**config.mk**
```make
export PLATFORM = asap7
export DESIGN_NAME = serial_in_buffer
export DESIGN_NICKNAME = d
export VERILOG_FILES = /design/src/rtl/sib_pkg.sv /design/src/rtl/sib_sync.sv /design/src/rtl/serial_in_buffer.sv
export SDC_FILE = /design/constraint.sdc
export NUM_CORES = 1
export LEC_CHECK = 0
export BUFFER_PORTS_ARGS = -buffer_cell BUFx2_ASAP7_75t_R
export CAP_MARGIN = 40
export CORE_MARGIN = 0.75
export CORE_UTILIZATION = 25
export CORNER = WC
export CTS_BUF_LIST = BUFx4_ASAP7_75t_R BUFx8_ASAP7_75t_R BUFx16f_ASAP7_75t_R
export DETAILED_ROUTE_END_ITERATION = 8
export MAX_ROUTING_LAYER = M5
export PLACE_DENSITY = 0.45
export SLEW_MARGIN = 5
export SYNTH_ARGS = -nofsm -noshare
export SYNTH_HDL_FRONTEND = slang
export SYNTH_HIERARCHICAL = 1
export SYNTH_MINIMUM_KEEP_SIZE = 0
export SYNTH_SLANG_ARGS = --single-unit
```
**constraint.sdc**
```tcl
# times in ps, capacitances in fF
create_clock -name clk_in -period 370 [get_ports clk_in]
set_input_delay 74 -clock clk_in [delete_from_list [all_inputs] [get_ports clk_in]]
set_output_delay 74 -clock clk_in [all_outputs]
set_load 0.5 [all_outputs]
```
**src/rtl/sib_pkg.sv**
```systemverilog
// Shared definitions for the serial link: default field widths, frame layout
// and receiver state encoding. The frame constants are also used by the transmitter.
package sib_pkg;

    localparam int DEF_ADDR_W = 7;
    localparam int DEF_DATA_W = 8;
    localparam int FRAME_LEN  = DEF_ADDR_W + DEF_DATA_W;

    // Bit positions within a frame as it sits in the receive shift register.
    localparam int ADDR_MSB = FRAME_LEN - 1;
    localparam int ADDR_LSB = DEF_DATA_W;
    localparam int DATA_MSB = DEF_DATA_W - 1;
    localparam int DATA_LSB = 0;

    typedef enum logic {
        IDLE  = 1'b0,
        SHIFT = 1'b1
    } sib_state_t;

endpackage

```
**src/rtl/sib_sync.sv**
```systemverilog
// Multi-flop synchroniser for one asynchronous input, with an optional
// rising-edge pulse taken from the synchronised level.
module sib_sync #(
    parameter int STAGES   = 2,
    parameter bit EDGE_DET = 1'b1
) (
    input  logic clk_in,
    input  logic reset_n,
    input  logic async_in,
    output logic sync_out,
    output logic rise
);

    logic [STAGES-1:0] chain;

    always_ff @(posedge clk_in or negedge reset_n) begin
        if (!reset_n) begin
            chain <= '0;
        end else begin
            chain <= {chain[STAGES-2:0], async_in};
        end
    end

    assign sync_out = chain[STAGES-1];

    generate
        if (EDGE_DET) begin : g_edge
            logic prev;

            always_ff @(posedge clk_in or negedge reset_n) begin
                if (!reset_n) begin
                    prev <= 1'b0;
                end else begin
                    prev <= sync_out;
                end
            end

            assign rise = sync_out & ~prev;
        end else begin : g_no_edge
            assign rise = 1'b0;
        end
    endgenerate

endmodule

```
**src/rtl/serial_in_buffer.sv**
```systemverilog
// Serial frame receiver: oversamples InC/InD, rebuilds (A, D) frames and offers
// them on a valid/ready port. Define SIB_TIMEOUT_EN to drop stalled partial frames.
module serial_in_buffer
    import sib_pkg::*;
#(
    parameter int ADDR_W      = DEF_ADDR_W,
    parameter int DATA_W      = DEF_DATA_W,
    parameter int SYNC_STAGES = 2,
    parameter int TIMEOUT     = 64
) (
    input  logic              clk_in,
    input  logic              reset_n,
    input  logic              InD,
    input  logic              InC,
    input  logic              Ready,
    output logic [ADDR_W-1:0] A,
    output logic [DATA_W-1:0] D,
    output logic              Valid,
    output logic              Overrun,
    output logic              Busy
);

    localparam int FRM_LEN = ADDR_W + DATA_W;
    localparam int CNT_W   = $clog2(FRM_LEN + 1);
    localparam logic [CNT_W-1:0] CNT_LAST = CNT_W'(FRM_LEN - 1);

    logic               c_rise;
    logic               c_level_unused;
    logic               d_sync;
    logic               d_rise_unused;
    logic [FRM_LEN-1:0] shift_q;
    logic [FRM_LEN-1:0] frame_next;
    logic [CNT_W-1:0]   bit_cnt;
    logic               valid_q;
    logic               overrun_q;
    sib_state_t         state;

    sib_sync #(.STAGES(SYNC_STAGES), .EDGE_DET(1'b1)) u_sync_c (
        .clk_in   (clk_in),
        .reset_n  (reset_n),
        .async_in (InC),
        .sync_out (c_level_unused),
        .rise     (c_rise)
    );

    sib_sync #(.STAGES(SYNC_STAGES), .EDGE_DET(1'b0)) u_sync_d (
        .clk_in   (clk_in),
        .reset_n  (reset_n),
        .async_in (InD),
        .sync_out (d_sync),
        .rise     (d_rise_unused)
    );

    assign frame_next = {shift_q[FRM_LEN-2:0], d_sync};

`ifdef SIB_TIMEOUT_EN
    localparam int TO_W = $clog2(TIMEOUT);
    localparam logic [TO_W-1:0] TO_LAST = TO_W'(TIMEOUT - 1);

    logic [TO_W-1:0] to_cnt;
`else
    localparam int TIMEOUT_UNUSED = TIMEOUT;
`endif

    // A completed frame only overwrites A/D when the old one is gone or being taken now.
    always_ff @(posedge clk_in or negedge reset_n) begin
        if (!reset_n) begin
            state     <= IDLE;
            shift_q   <= '0;
            bit_cnt   <= '0;
            A         <= '0;
            D         <= '0;
            valid_q   <= 1'b0;
            overrun_q <= 1'b0;
`ifdef SIB_TIMEOUT_EN
            to_cnt    <= '0;
`endif
        end else begin
            overrun_q <= 1'b0;
            if (valid_q && Ready) begin
                valid_q <= 1'b0;
            end

            case (state)
                IDLE: begin
                    if (c_rise) begin
                        shift_q <= {{(FRM_LEN-1){1'b0}}, d_sync};
                        bit_cnt <= CNT_W'(1);
                        state   <= SHIFT;
                    end
                end
                SHIFT: begin
                    if (c_rise) begin
                        shift_q <= frame_next;
                        if (bit_cnt == CNT_LAST) begin
                            bit_cnt <= '0;
                            state   <= IDLE;
                            if (!valid_q || Ready) begin
                                A       <= frame_next[FRM_LEN-1:DATA_W];
                                D       <= frame_next[DATA_W-1:0];
                                valid_q <= 1'b1;
                            end else begin
                                overrun_q <= 1'b1;
                            end
                        end else begin
                            bit_cnt <= bit_cnt + CNT_W'(1);
                        end
                    end
`ifdef SIB_TIMEOUT_EN
                    else if (to_cnt == TO_LAST) begin
                        shift_q <= '0;
                        bit_cnt <= '0;
                        state   <= IDLE;
                    end
`endif
                end
                default: state <= IDLE;
            endcase

`ifdef SIB_TIMEOUT_EN
            if (state == SHIFT && !c_rise && to_cnt != TO_LAST) begin
                to_cnt <= to_cnt + TO_W'(1);
            end else begin
                to_cnt <= '0;
            end
`endif
        end
    end

    assign Valid   = valid_q;
    assign Overrun = overrun_q;
    assign Busy    = (state == SHIFT);

endmodule

```
## After elaboration in Yosys (flattened, before gate mapping)

Index checks and enable logic that the tools add are counted.

- Multiplexer cells: 20
- Bitwise logic cells: 3
- Reductions and logical operators: 5
- Equality and inequality tests: 3
- $add $sub $neg: 1

Operators by type and width:

| kind | count |
|---|---|
| two-way mux 14 bit | 2 |
| one-hot mux 14 bit (2 select lines) | 1 |
| two-way mux 1 bit | 12 |
| two-way mux 4 bit | 3 |
| one-hot mux 4 bit (2 select lines) | 1 |
| adder 4 x 1 -> 4 bit (second input constant) | 1 |
| equality test 4 bit (second input constant) | 1 |
| inequality test 2 bit (second input constant) | 2 |
| AND reduction 4 bit | 1 |
| inverter 1 bit | 2 |
| one-hot mux 1 bit (2 select lines) | 1 |
| AND reduction 2 bit | 1 |
| AND 1 bit | 1 |
| logical AND 1 bit | 1 |
| zero test 1 bit | 1 |
| logical OR 1 bit | 1 |

- Logic and storage cells: 42
- Bits in registers: 41
- Bits of input ports: 5

## Longest topological paths before layout

Gate-level depths: netlist of the first run.

- Word-level depth: 6
- Gate-level depth with buffers: 6
- Depth with buffers taken out: 6

## Modules after synthesis

Netlist of the first run, hierarchy kept.

By module, submodules not included:

| module | cells an instance | times used | seq. area each (um^2) | area an instance (um^2) |
|---|---|---|---|---|
| serial_in_buffer | 148 | 1 | 13.647 | 23.897 |
| sib_sync at u_sync_c | 7 | 1 | 1.137 | 1.458 |
| sib_sync at u_sync_d | 7 | 1 | 0.758 | 1.064 |

## Worst setup path after synthesis of the first run

OpenSTA, ideal clock, no wires.

- Kind: reg2reg
- Start: reg u_sync_c.chain[1]
- End: reg A[2]
- Data arrival time: 314.3 ps
- Setup time: 37.1 ps
- Path buffers: 1
- Stages on the path, launching flop included: 7
- Setup slack: 18.6 ps
- Cells stage by stage: DFFASRHQNx1 -> INVx4 -> AND2x4 -> AND5x2 -> NAND2x2 -> BUFx6f -> AOI21x1

- Longest elaborated chain between the ends: 2

RTL lines:

| what | RTL line | RTL |
|---|---|---|
| start: declaration | sib_sync.sv:14 | `logic [STAGES-1:0] chain;` |
| start signal: assignment | sib_sync.sv:20 | `chain <= {chain[STAGES-2:0], async_in};` |
| AND 1 bit | sib_sync.sv:38 | `assign rise = sync_out & ~prev;` |
| via c_rise | serial_in_buffer.sv:27 | `logic c_rise;` |
| AND reduction 4 bit (no source line) | - |  |
| end signal: assignment | serial_in_buffer.sv:99 | `A <= frame_next[FRM_LEN-1:DATA_W];` |
| end: declaration | serial_in_buffer.sv:16 | `output logic [ADDR_W-1:0] A,` |

The timed path passes the listed nets, and every way through them passes these cells.
A chain may end at the register's enable or synchronous reset.

## Worst setup path in the final report of the first run

- Start: reg u_sync_c.chain[1]
- End: reg bit_cnt[0]

- Longest elaborated chain between the ends: 3

RTL lines:

| what | RTL line | RTL |
|---|---|---|
| AND 1 bit (*) | sib_sync.sv:38 |  |
| via c_rise | serial_in_buffer.sv:27 |  |
| inequality test 2 bit (no source line) | - |  |
| AND reduction 2 bit (no source line) (*) | - |  |
| end signal: assignment | serial_in_buffer.sv:106 | `bit_cnt <= bit_cnt + CNT_W'(1);` |
| end: declaration | serial_in_buffer.sv:33 | `logic [CNT_W-1:0] bit_cnt;` |

The timed path passes the listed nets; every way through them passes the cells marked *.

==> qor.yml, run 1 <==
run_status: "completed"
finalSetupTns_ps: 0
area_growth_syn_to_layout_pct: 24.18
p_sw_share_pct: 33.70
drv_slew: 0
avgSynthCellArea_um2: 0.1636
clock_latency_ps: 81
grt_max_degree: 22
layout-drive-gt1-share_pct: 25.64
fmax_mhz: 2851
ir_worst_vdd_v: 0.002482
max_cap_viol_count: 0
drtAntennaViolNets: 0
postPlaceCellArea_um2: 31.86
reg2reg_slack_ps: 19
wl_um: 431
clock-sinks: 41
dieArea_um2: 138.4
crit_chain: "INVx4 > AND2x4 > AND5x2 > BUFx2 > INVx1 > OA211x2"
grt_pass1_wl_um: 715
cpPeakStageDelay_ps: 108
place_hpwl_um: 308.3
drtIter0Drc: 23
yosysWarnings: 34
post_cts_resized: 0
port_buffers: 22
crit_buf_inv: 3
viasPerCell: 5.214
crit_path_end_kind: "flop"
layout_common_cells: "DFFASRHQNx1 (41), TIEHIx1 (41), BUFx2 (34), INVx1 (24), AND3x1 (16)"
combPwrFrac_pct: 30.7
final_cell_area_um2: 32.72
hold_path_class: "primary input to asynchronous set/reset pin"
core_area_um2: 102.0
finalCriticalPeriod_ps: 350.8
p_int_w: 0.0002128
diodes: 0
switchingPower_w: 0.0001083
grt_pass1_vias: 1493
wl_m3_um: 204
clk_pin_slew_ps: 37
cts_tree: "done"
grt_usage_pct: 5.306
start_util_pct: 25.84
synth_area_um2: 26.35
critPathSlowestCell: "DFFASRHQNx1"
critPathMaxFanout: 6
wl_m4_um: 29
fin_skew_ps: 4.657
firstDrtPassIters: 4
slew_headroom_pct: 54.60
worstSetupPathType: "flop to flop"
pin_count: 23
power.share.clock_pct: 17.3
fp-row-count: 37
hold_viol: 0
power_density_mw_per_mm2: 9825
gp_congestion: 0.5646
vias: 1606
wl_per_cell_um: 1.399
fin_nets: 238
root_buffer: "BUFx4"
cts_buffer_depth: 2
fin_crit_sh_pct: 94.80
postSynthCellCount: 161
reg2reg_to: "bit_cnt[0]"
setup_violations: 0
seqPwrFrac_pct: 51.9
htree_levels: 2
drc: 0
required_ps: 446
die_h_um: 11.77
die_x_um: 11.77
worst_pin_slew_ps: 145.3
arrival_ps: 427
crit_family: "flip-flops"
cp-start-kind: "flop"
r2r_cells: 6
drt-m2-wl_um: 186
cts-buffers-inserted: 5
grt-ovfl-total: 0
post-cts-setup-buffers: 0
rsz0062_at_grt: "false"
r2r-start: "u_sync_c/chain[1]"
p_leak_nw: 289.3
[flip-flops by register name, summed over array words and instances (netlist names)]
name	flops
shift_q	14
D	8
A	7
bit_cnt	4
u_sync_c/chain	2
u_sync_d/chain	2
Busy	1
Overrun	1
Valid	1
u_sync_c/g_edge.prev	1
[how the worst max path moves through the flow]
stage                      start    endpoint  slack, ps  depth (start not counted)
6_report       u_sync_c/chain[1]  bit_cnt[0]         19                          6
5_1_grt        u_sync_c/chain[1]        A[2]         10                          6
4_1_cts        u_sync_c/chain[1]  bit_cnt[0]         19                          6
3_5_place_dp   u_sync_c/chain[1]        D[4]         22                          6
3_3_place_gp   u_sync_c/chain[1]        D[4]         25                          6
2_1_floorplan  u_sync_c/chain[1]        A[2]         19                          6
[layout make-up]
| type | count | area, µm² |
|---|---|---|
| multi-input combinational | 80 | 8.427 |
| clock inverter | 3 | 0.2041 |
| sequential | 41 | 15.54 |
| clock buffer | 5 | 0.5103 |
| tie | 41 | 1.793 |
| inverter | 28 | 1.371 |
| tap | 74 | 2.158 |
| fill | 505 | 69.24 |
| timing repair buffer | 36 | 2.712 |
[power by group through the flow]
stage          Sequential [W]  Combinational (W)  Clock [W]
3_5_place_dp         0.000170           0.000100          0
6_report             0.000167          0.0000988  0.0000557
2_1_floorplan        0.000169          0.0000682          0
4_1_cts              0.000167           0.000100  0.0000581
3_3_place_gp         0.000170          0.0000997          0
5_1_grt              0.000170           0.000107  0.0000611
[per-layer routing]
metal	share of wire [%]	vias to the layer above	track usage [%]
M1	-	626	-
M2	43	914	9.350
M3	47	53	7.720
M4	6.7	13	1.726
M5	2.3	0	1.244
M6	0	0	-
M7	0	-	-
[stage by stage]
stage	instances	worst slack [ps]	hold slack [ps]	util, %	power, W
finish	308	19.24	8.274	32.09	0.0003214
global route	308	9.847	8.535	32.09	0.0003379
CTS	308	19.38	9.066	32.09	0.0003259
detailed placement	298	21.59	68.56	31.25	0.0002701
global placement	298	24.80	68.37	31.25	0.0002700
floorplan	198	18.55	45.75	-	0.0002372
[timing repair]
action	CTS	global route
endpoints found under the setup margin	0	0
endpoints found under the hold margin	2	0
hold buffers	2	0
Note: power is estimated with default switching activity, not from simulation.
==> run 2: changes to the inputs <==
Settings changed: ABC_AREA set to 1, PLACE_DENSITY 0.45 to 0.46, SKIP_LAST_GASP set to 1.
Clock period 370 ps to 310 ps, I/O delays scaled along.
==> qor.yml, run 2 <==
run_status: "finished, violations left"
violations: "negative setup slack"
worstSetupPathType: "flop to flop"
clk_pin_slew_ps: 38  # +2 ps
port_buffers: 22  # unchanged
wl_per_cell_um: 1.365  # -2.5%
top_layer: "M5"
drv_slew: 0  # unchanged
slew_headroom_pct: 61.15  # +6.5 points
vias: 1716  # +6.8%
hold_viol: 0  # unchanged
arrival_ps: 382  # -44 ps
root_buffer: "BUFx4"
clock-sinks: 41  # unchanged
rsz0062_at_grt: "true"
fin_skew_ps: 5.953  # +1.296 ps
fillerInstances: 570  # +13%
cts-buffers-inserted: 5  # unchanged
multi_input_area_um2: 10.92  # +30%
timing.hold.ws_ps: 13.45  # +5.177 ps
grt_pass1_vias: 1756  # +18%
htree_levels: 2  # unchanged
fmax_mhz: 3041  # +6.7%
dieArea_um2: 153.7  # +11%
layout_common_cells: "DFFASRHQNx1 (41), TIEHIx1 (41), BUFx2 (37), INVx1 (34)"
cts_tree: "done"
die_h_um: 12.40  # +5.4%
clock_latency_ps: 82  # about the same
ir_worst_vdd_v: 0.002323  # -6.4%
synth_area_um2: 29.70  # +13%
reg2reg_slack_ps: -19  # -38 ps
postSynthCellCount: 178  # +11%
place_ws_ps: -18.99  # -40.58 ps
avgSynthCellArea_um2: 0.1668  # +2.0%
drt-m2-wl_um: 193  # +3.8%
reg2reg_to: "D[7]"
setup_ws_ps: -18.84  # -38.08 ps
regArea_um2: 15.54  # unchanged
fp-row-count: 40  # +8.1%
diodes: 0  # unchanged
cp-start-kind: "flop"
yosysWarnings: 34  # unchanged
grt_pass1_wl_um: 827  # +16%
largest_reg_flops: 14  # unchanged
grt-ovfl-total: 0  # unchanged
dpl.cell_count: 333  # +12%
place_hpwl_um: 334.2  # +8.4%
crit_path_end_kind: "flop"
grt_usage_pct: 5.573  # +0.27 points
drc: 0  # unchanged
grt_max_degree: 42  # +91%
setup_violations: 31  # +31
area_growth_syn_to_layout_pct: 27.84
drtAntennaViolNets: 0  # unchanged
firstDrtPassIters: 2  # -2
wl_m3_um: 245  # +20%
cts_buffer_depth: 2  # unchanged
r2r-start: "u_sync_c/g_edge.prev"
core_area_um2: 117.2  # +15%
finalSetupTns_ps: -338.0  # -338.0 ps
start_util_pct: 25.34  # -0.50 points
die_x_um: 12.40  # +5.4%
fin_crit_sh_pct: 106.1  # +11 points
fin_nets: 272  # +14%
pin_count: 23  # unchanged
power_density_mw_per_mm2: 8752  # -11%
r2r_cells: 8  # +2
wl_m4_um: 21  # -28%
wl_um: 475  # +10%
largest-register: "shift_q"
viasPerCell: 4.931  # -5.4%
top_regs: "shift_q: 14 flops, D: 8 flops, A: 7 flops"
gp_congestion: 0.5415  # -4.1%
hold_path_class: "primary input to asynchronous set/reset pin"
max_cap_viol_count: 0  # unchanged
finalCriticalPeriod_ps: 328.8  # -21.92 ps
drtIter0Drc: 22  # -4.3%
required_ps: 364  # -82 ps
stdcell_count: 348  # +13%
critPathMaxFanout: 9  # +3
worst_pin_slew_ps: 124.3  # -20.94 ps
layout-drive-gt1-share_pct: 32.84  # +7.2 points
p_leak_nw: 358.6  # +24%
==> run 2: changes by cell type in the layout (fill, tap and decap cells not counted), sizes merged, moves of 4 or more <==
cell / delta
AO22: +11
AND3: -16
AOI21: -12
NAND2: +18
INV: +13
BUF: +18
NAND3: +16
OR3: -13
NOR2: +4
==> run 2: cell type report <==
cell class,count,area share [%]
timing repair buffer,52,11.56
clock buffer,7,2.074
sequential,41,40.94
multi-input combinational,83,28.76
clock inverter,1,0.1920
tie,41,4.724
inverter,43,5.607
tap,80,6.144
==> run 2: power by group <==
group / switching [W] / internal (W) / leakage (nW) / total [W]
Clock: 0.0000400 / 0.0000368 / 14.3 / 0.0000768
Sequential: 0.0000110 / 0.000126 / 84.5 / 0.000137
Combinational: 0.0000649 / 0.0000536 / 260 / 0.000119
Total: 0.000116 / 0.000216 / 359 / 0.000332
==> run 2: timing repair <==
| item | in CTS | in global routing |
|---|---|---|
| setup endpoints to repair | 33 | 36 |
| pin swaps | 1 | 0 |
| gates cloned | 0 | 0 |
| hold endpoints to repair | 2 | 1 |
| resized for setup | 4 | 3 |
| hold buffers | 3 | 1 |
| setup buffers | 2 | 1 |
==> run 2: worst max-delay path: stages (launching register included) <==
cell and delay (ps):
DFFASRHQNx1 98, INVx2 22, NOR2x2 34, INVx8 17, NOR2x2 20, NAND3x2 25
BUFx6f 39, OAI21x1 23, NAND2x2 20
==> run 2: how the worst max path moves through the flow <==
| stage | start | to | cells after the start |
|---|---|---|---|
| after floorplan | u_sync_c/chain[1] | A[6] | 8 |
| after global placement | u_sync_c/g_edge.prev | bit_cnt[2] | 7 |
| after detailed placement | u_sync_c/g_edge.prev | bit_cnt[2] | 7 |
| after CTS | u_sync_c/g_edge.prev | A[2] | 8 |
| after global routing | u_sync_c/g_edge.prev | A[6] | 8 |
| final | u_sync_c/g_edge.prev | D[7] | 8 |
==> run 2: metrics by stage <==
stage	instance area (µm²)	util, %	total power (W)
global route	37.97	32.39	0.0003481
finish	37.97	32.39	0.0003323
detailed placement	36.41	31.06	0.0002564
floorplan	31.36	-	0.0002201
CTS	37.78	32.23	0.0003352
global placement	36.41	31.06	0.0002559
==> run 2: routing by layer <==
| layer | up-vias | global-route usage, % |
|---|---|---|
| M5 | 0 | 1.444 |
| M7 | - | - |
| M4 | 19 | 1.449 |
| M1 | 684 | - |
| M6 | 0 | - |
| M3 | 38 | 8.828 |
| M2 | 975 | 9.185 |
==> run 3: changes to the inputs <==
Settings changed: BUFFER_PORTS_ARGS -buffer_cell BUFx2_ASAP7_75t_R to unset, DONT_BUFFER_PORTS set to 1, PLACE_DENSITY 0.46 to 0.44.
==> qor.yml, run 3 (synthesis gave the netlist of run 2 again) <==
grt_max_degree: 42  # unchanged
wl_um: 468  # -1.5%
htree_levels: 2  # unchanged
area_growth_syn_to_layout_pct: 21.36
power_w: 0.0003158  # -4.9%
top_regs: "shift_q: 14 flops, D: 8 flops, A: 7 flops"
grt_pass1_vias: 1545  # -12%
cts-buffers-inserted: 5  # unchanged
reg2reg_slack_ps: -18  # about the same
grt_pass1_wl_um: 776  # -6.2%
hold_viol: 0  # unchanged
fmax_mhz: 3051  # +0.32%
rsz0062_at_grt: "true"
drv_slew: 0  # unchanged
arrival_ps: 380  # -2 ps
cts_buffer_depth: 2  # unchanged
max_cap_viol_count: 0  # unchanged
required_ps: 363  # about the same
power.share.clock_pct: 23.8  # +0.7 points
clk_pin_slew_ps: 38  # about the same
grt_usage_pct: 5.325  # -0.25 points
cts_tree: "done"
start_util_pct: 25.34  # unchanged
fin_skew_ps: 5.457  # -0.4955 ps
firstDrtPassIters: 3  # +1
finalCriticalPeriod_ps: 327.8  # -1.036 ps
critPathMaxFanout: 9  # unchanged
drc: 0  # unchanged
crit_path_end_kind: "flop"
place_ws_ps: -20.26  # -1.270 ps
viasPerCell: 5.086  # +3.1%
layout-drive-gt1-share_pct: 26.12  # -6.7 points
port_buffers: 0  # -100%
worstSetupPathType: "flop to flop"
setup_ws_ps: -17.80  # +1.036 ps
largest-register: "shift_q"
violations: "negative setup slack"
clock-sinks: 41  # unchanged
setup_violations: 22  # -29%
power_density_mw_per_mm2: 8763  # +0.13%
r2r_cells: 8  # unchanged
dpl.cell_count: 307  # -7.8%
r2r-start: "u_sync_c/g_edge.prev"
run_status: "finished, violations left"
seqPwrFrac_pct: 43.3  # +2.2 points
vias: 1653  # -3.7%
utilization_pct: 30.75  # -1.6 points
combPwrFrac_pct: 32.9  # -2.9 points
stdcell_count: 325  # -6.6%
cp-start-kind: "flop"
grt-ovfl-total: 0  # unchanged
ir_worst_vdd_v: 0.002409  # +3.7%
fp-row-count: 40  # unchanged
core_area_um2: 117.2  # unchanged
drtAntennaViolNets: 0  # unchanged
worst_pin_slew_ps: 103.9  # -20.43 ps
die_x_um: 12.40  # unchanged
clock_latency_ps: 81  # about the same
wl_per_cell_um: 1.440  # +5.5%
p_int_w: 0.0002016  # -6.7%
root_buffer: "BUFx4"
layout_common_cells: "DFFASRHQNx1 (41), TIEHIx1 (41), INVx1 (33), BUFx2 (17)"
fin_nets: 249  # -8.5%
p_sw_share_pct: 36.08  # +1.2 points
pin_count: 23  # unchanged
slew_headroom_pct: 67.53  # +6.4 points
fin_crit_sh_pct: 105.7  # -0.33 points
place_hpwl_um: 331.3  # -0.87%
die_h_um: 12.40  # unchanged
reg2reg_to: "A[0]"
drtIter0Drc: 35  # +59%
hold_path_class: "primary input to asynchronous set/reset pin"
dieArea_um2: 153.7  # unchanged
diodes: 0  # unchanged
gp_congestion: 0.5274  # -2.6%
switchingPower_w: 0.0001140  # -1.6%
p_leak_nw: 306.9  # -14%
largest_reg_flops: 14  # unchanged
-- run 3: routing by layer --
metal  track usage, %  routed length, µm  vias to the layer above  share of wire (%)
M7                  -                  0                        -                  0
M6                  -                  0                        0                  0
M5              1.417                 17                        0                3.6
M4              1.712                 29                       18                6.2
M3              7.818                226                       52                 48
M2              9.185                194                      945                 41
M1                  -                  -                      638                  -
-- run 3: power groups by stage --
stage / clock network (W) / registers [W] / logic (W)
2_1_floorplan: 0 / 0.000141 / 0.0000788
3_3_place_gp: 0 / 0.000140 / 0.0000990
3_5_place_dp: 0 / 0.000140 / 0.0000992
4_1_cts: 0.0000772 / 0.000137 / 0.000105
5_1_grt: 0.0000811 / 0.000138 / 0.000112
6_report: 0.0000751 / 0.000137 / 0.000104
-- run 3: timing repair --
item | in CTS | in global routing
hold buffers | 8 | 1
cloned | 0 | 0
hold endpoints to repair | 43 | 1
pin swaps | 0 | 1
endpoints found under the setup margin | 31 | 33
setup buffers | 1 | 0
-- run 3: worst max-delay path by stage --
stage                                     from  cells past startpoint  slack [ps]   end
after floorplan              u_sync_c/chain[1]                      8         -56  A[6]
after global placement    u_sync_c/g_edge.prev                      8         -20  A[0]
after detailed placement  u_sync_c/g_edge.prev                      8         -20  A[0]
after CTS                    u_sync_c/chain[1]                      6         -22  D[7]
after global routing      u_sync_c/g_edge.prev                      8         -34  A[1]
final                     u_sync_c/g_edge.prev                      8         -18  A[0]
-- run 3: area by class of cell --
type / count / area [µm²]
tie cells: 41 / 1.793
clock buffers: 6 / 0.6853
well taps: 80 / 2.333
inverters: 43 / 2.143
clock inverters: 2 / 0.1604
fillers: 575 / 81.18
repair buffers: 29 / 2.581
flip-flops and latches: 41 / 15.54
multi-input cells: 83 / 10.80
-- run 3: through the flow --
stage          cell area [µm²]  TNS, ps  hold WS [ps]
2_1_floorplan            31.36   -814.4         33.75
3_3_place_gp             34.34   -305.8         35.50
3_5_place_dp             34.34   -308.1         35.44
4_1_cts                  35.94   -337.3         2.340
5_1_grt                  36.04   -613.3         22.04
6_report                 36.04   -234.0         23.33
-- run 3: worst max-delay path, cell delays in order (launching register included) --
cell,delay [ps]
DFFASRHQNx1,98
INVx2,22
NOR2x2,32
INVx8,17
NOR2x2,20
NAND3x2,25
BUFx6f,41
OAI21x1,19
NAND2x1,23
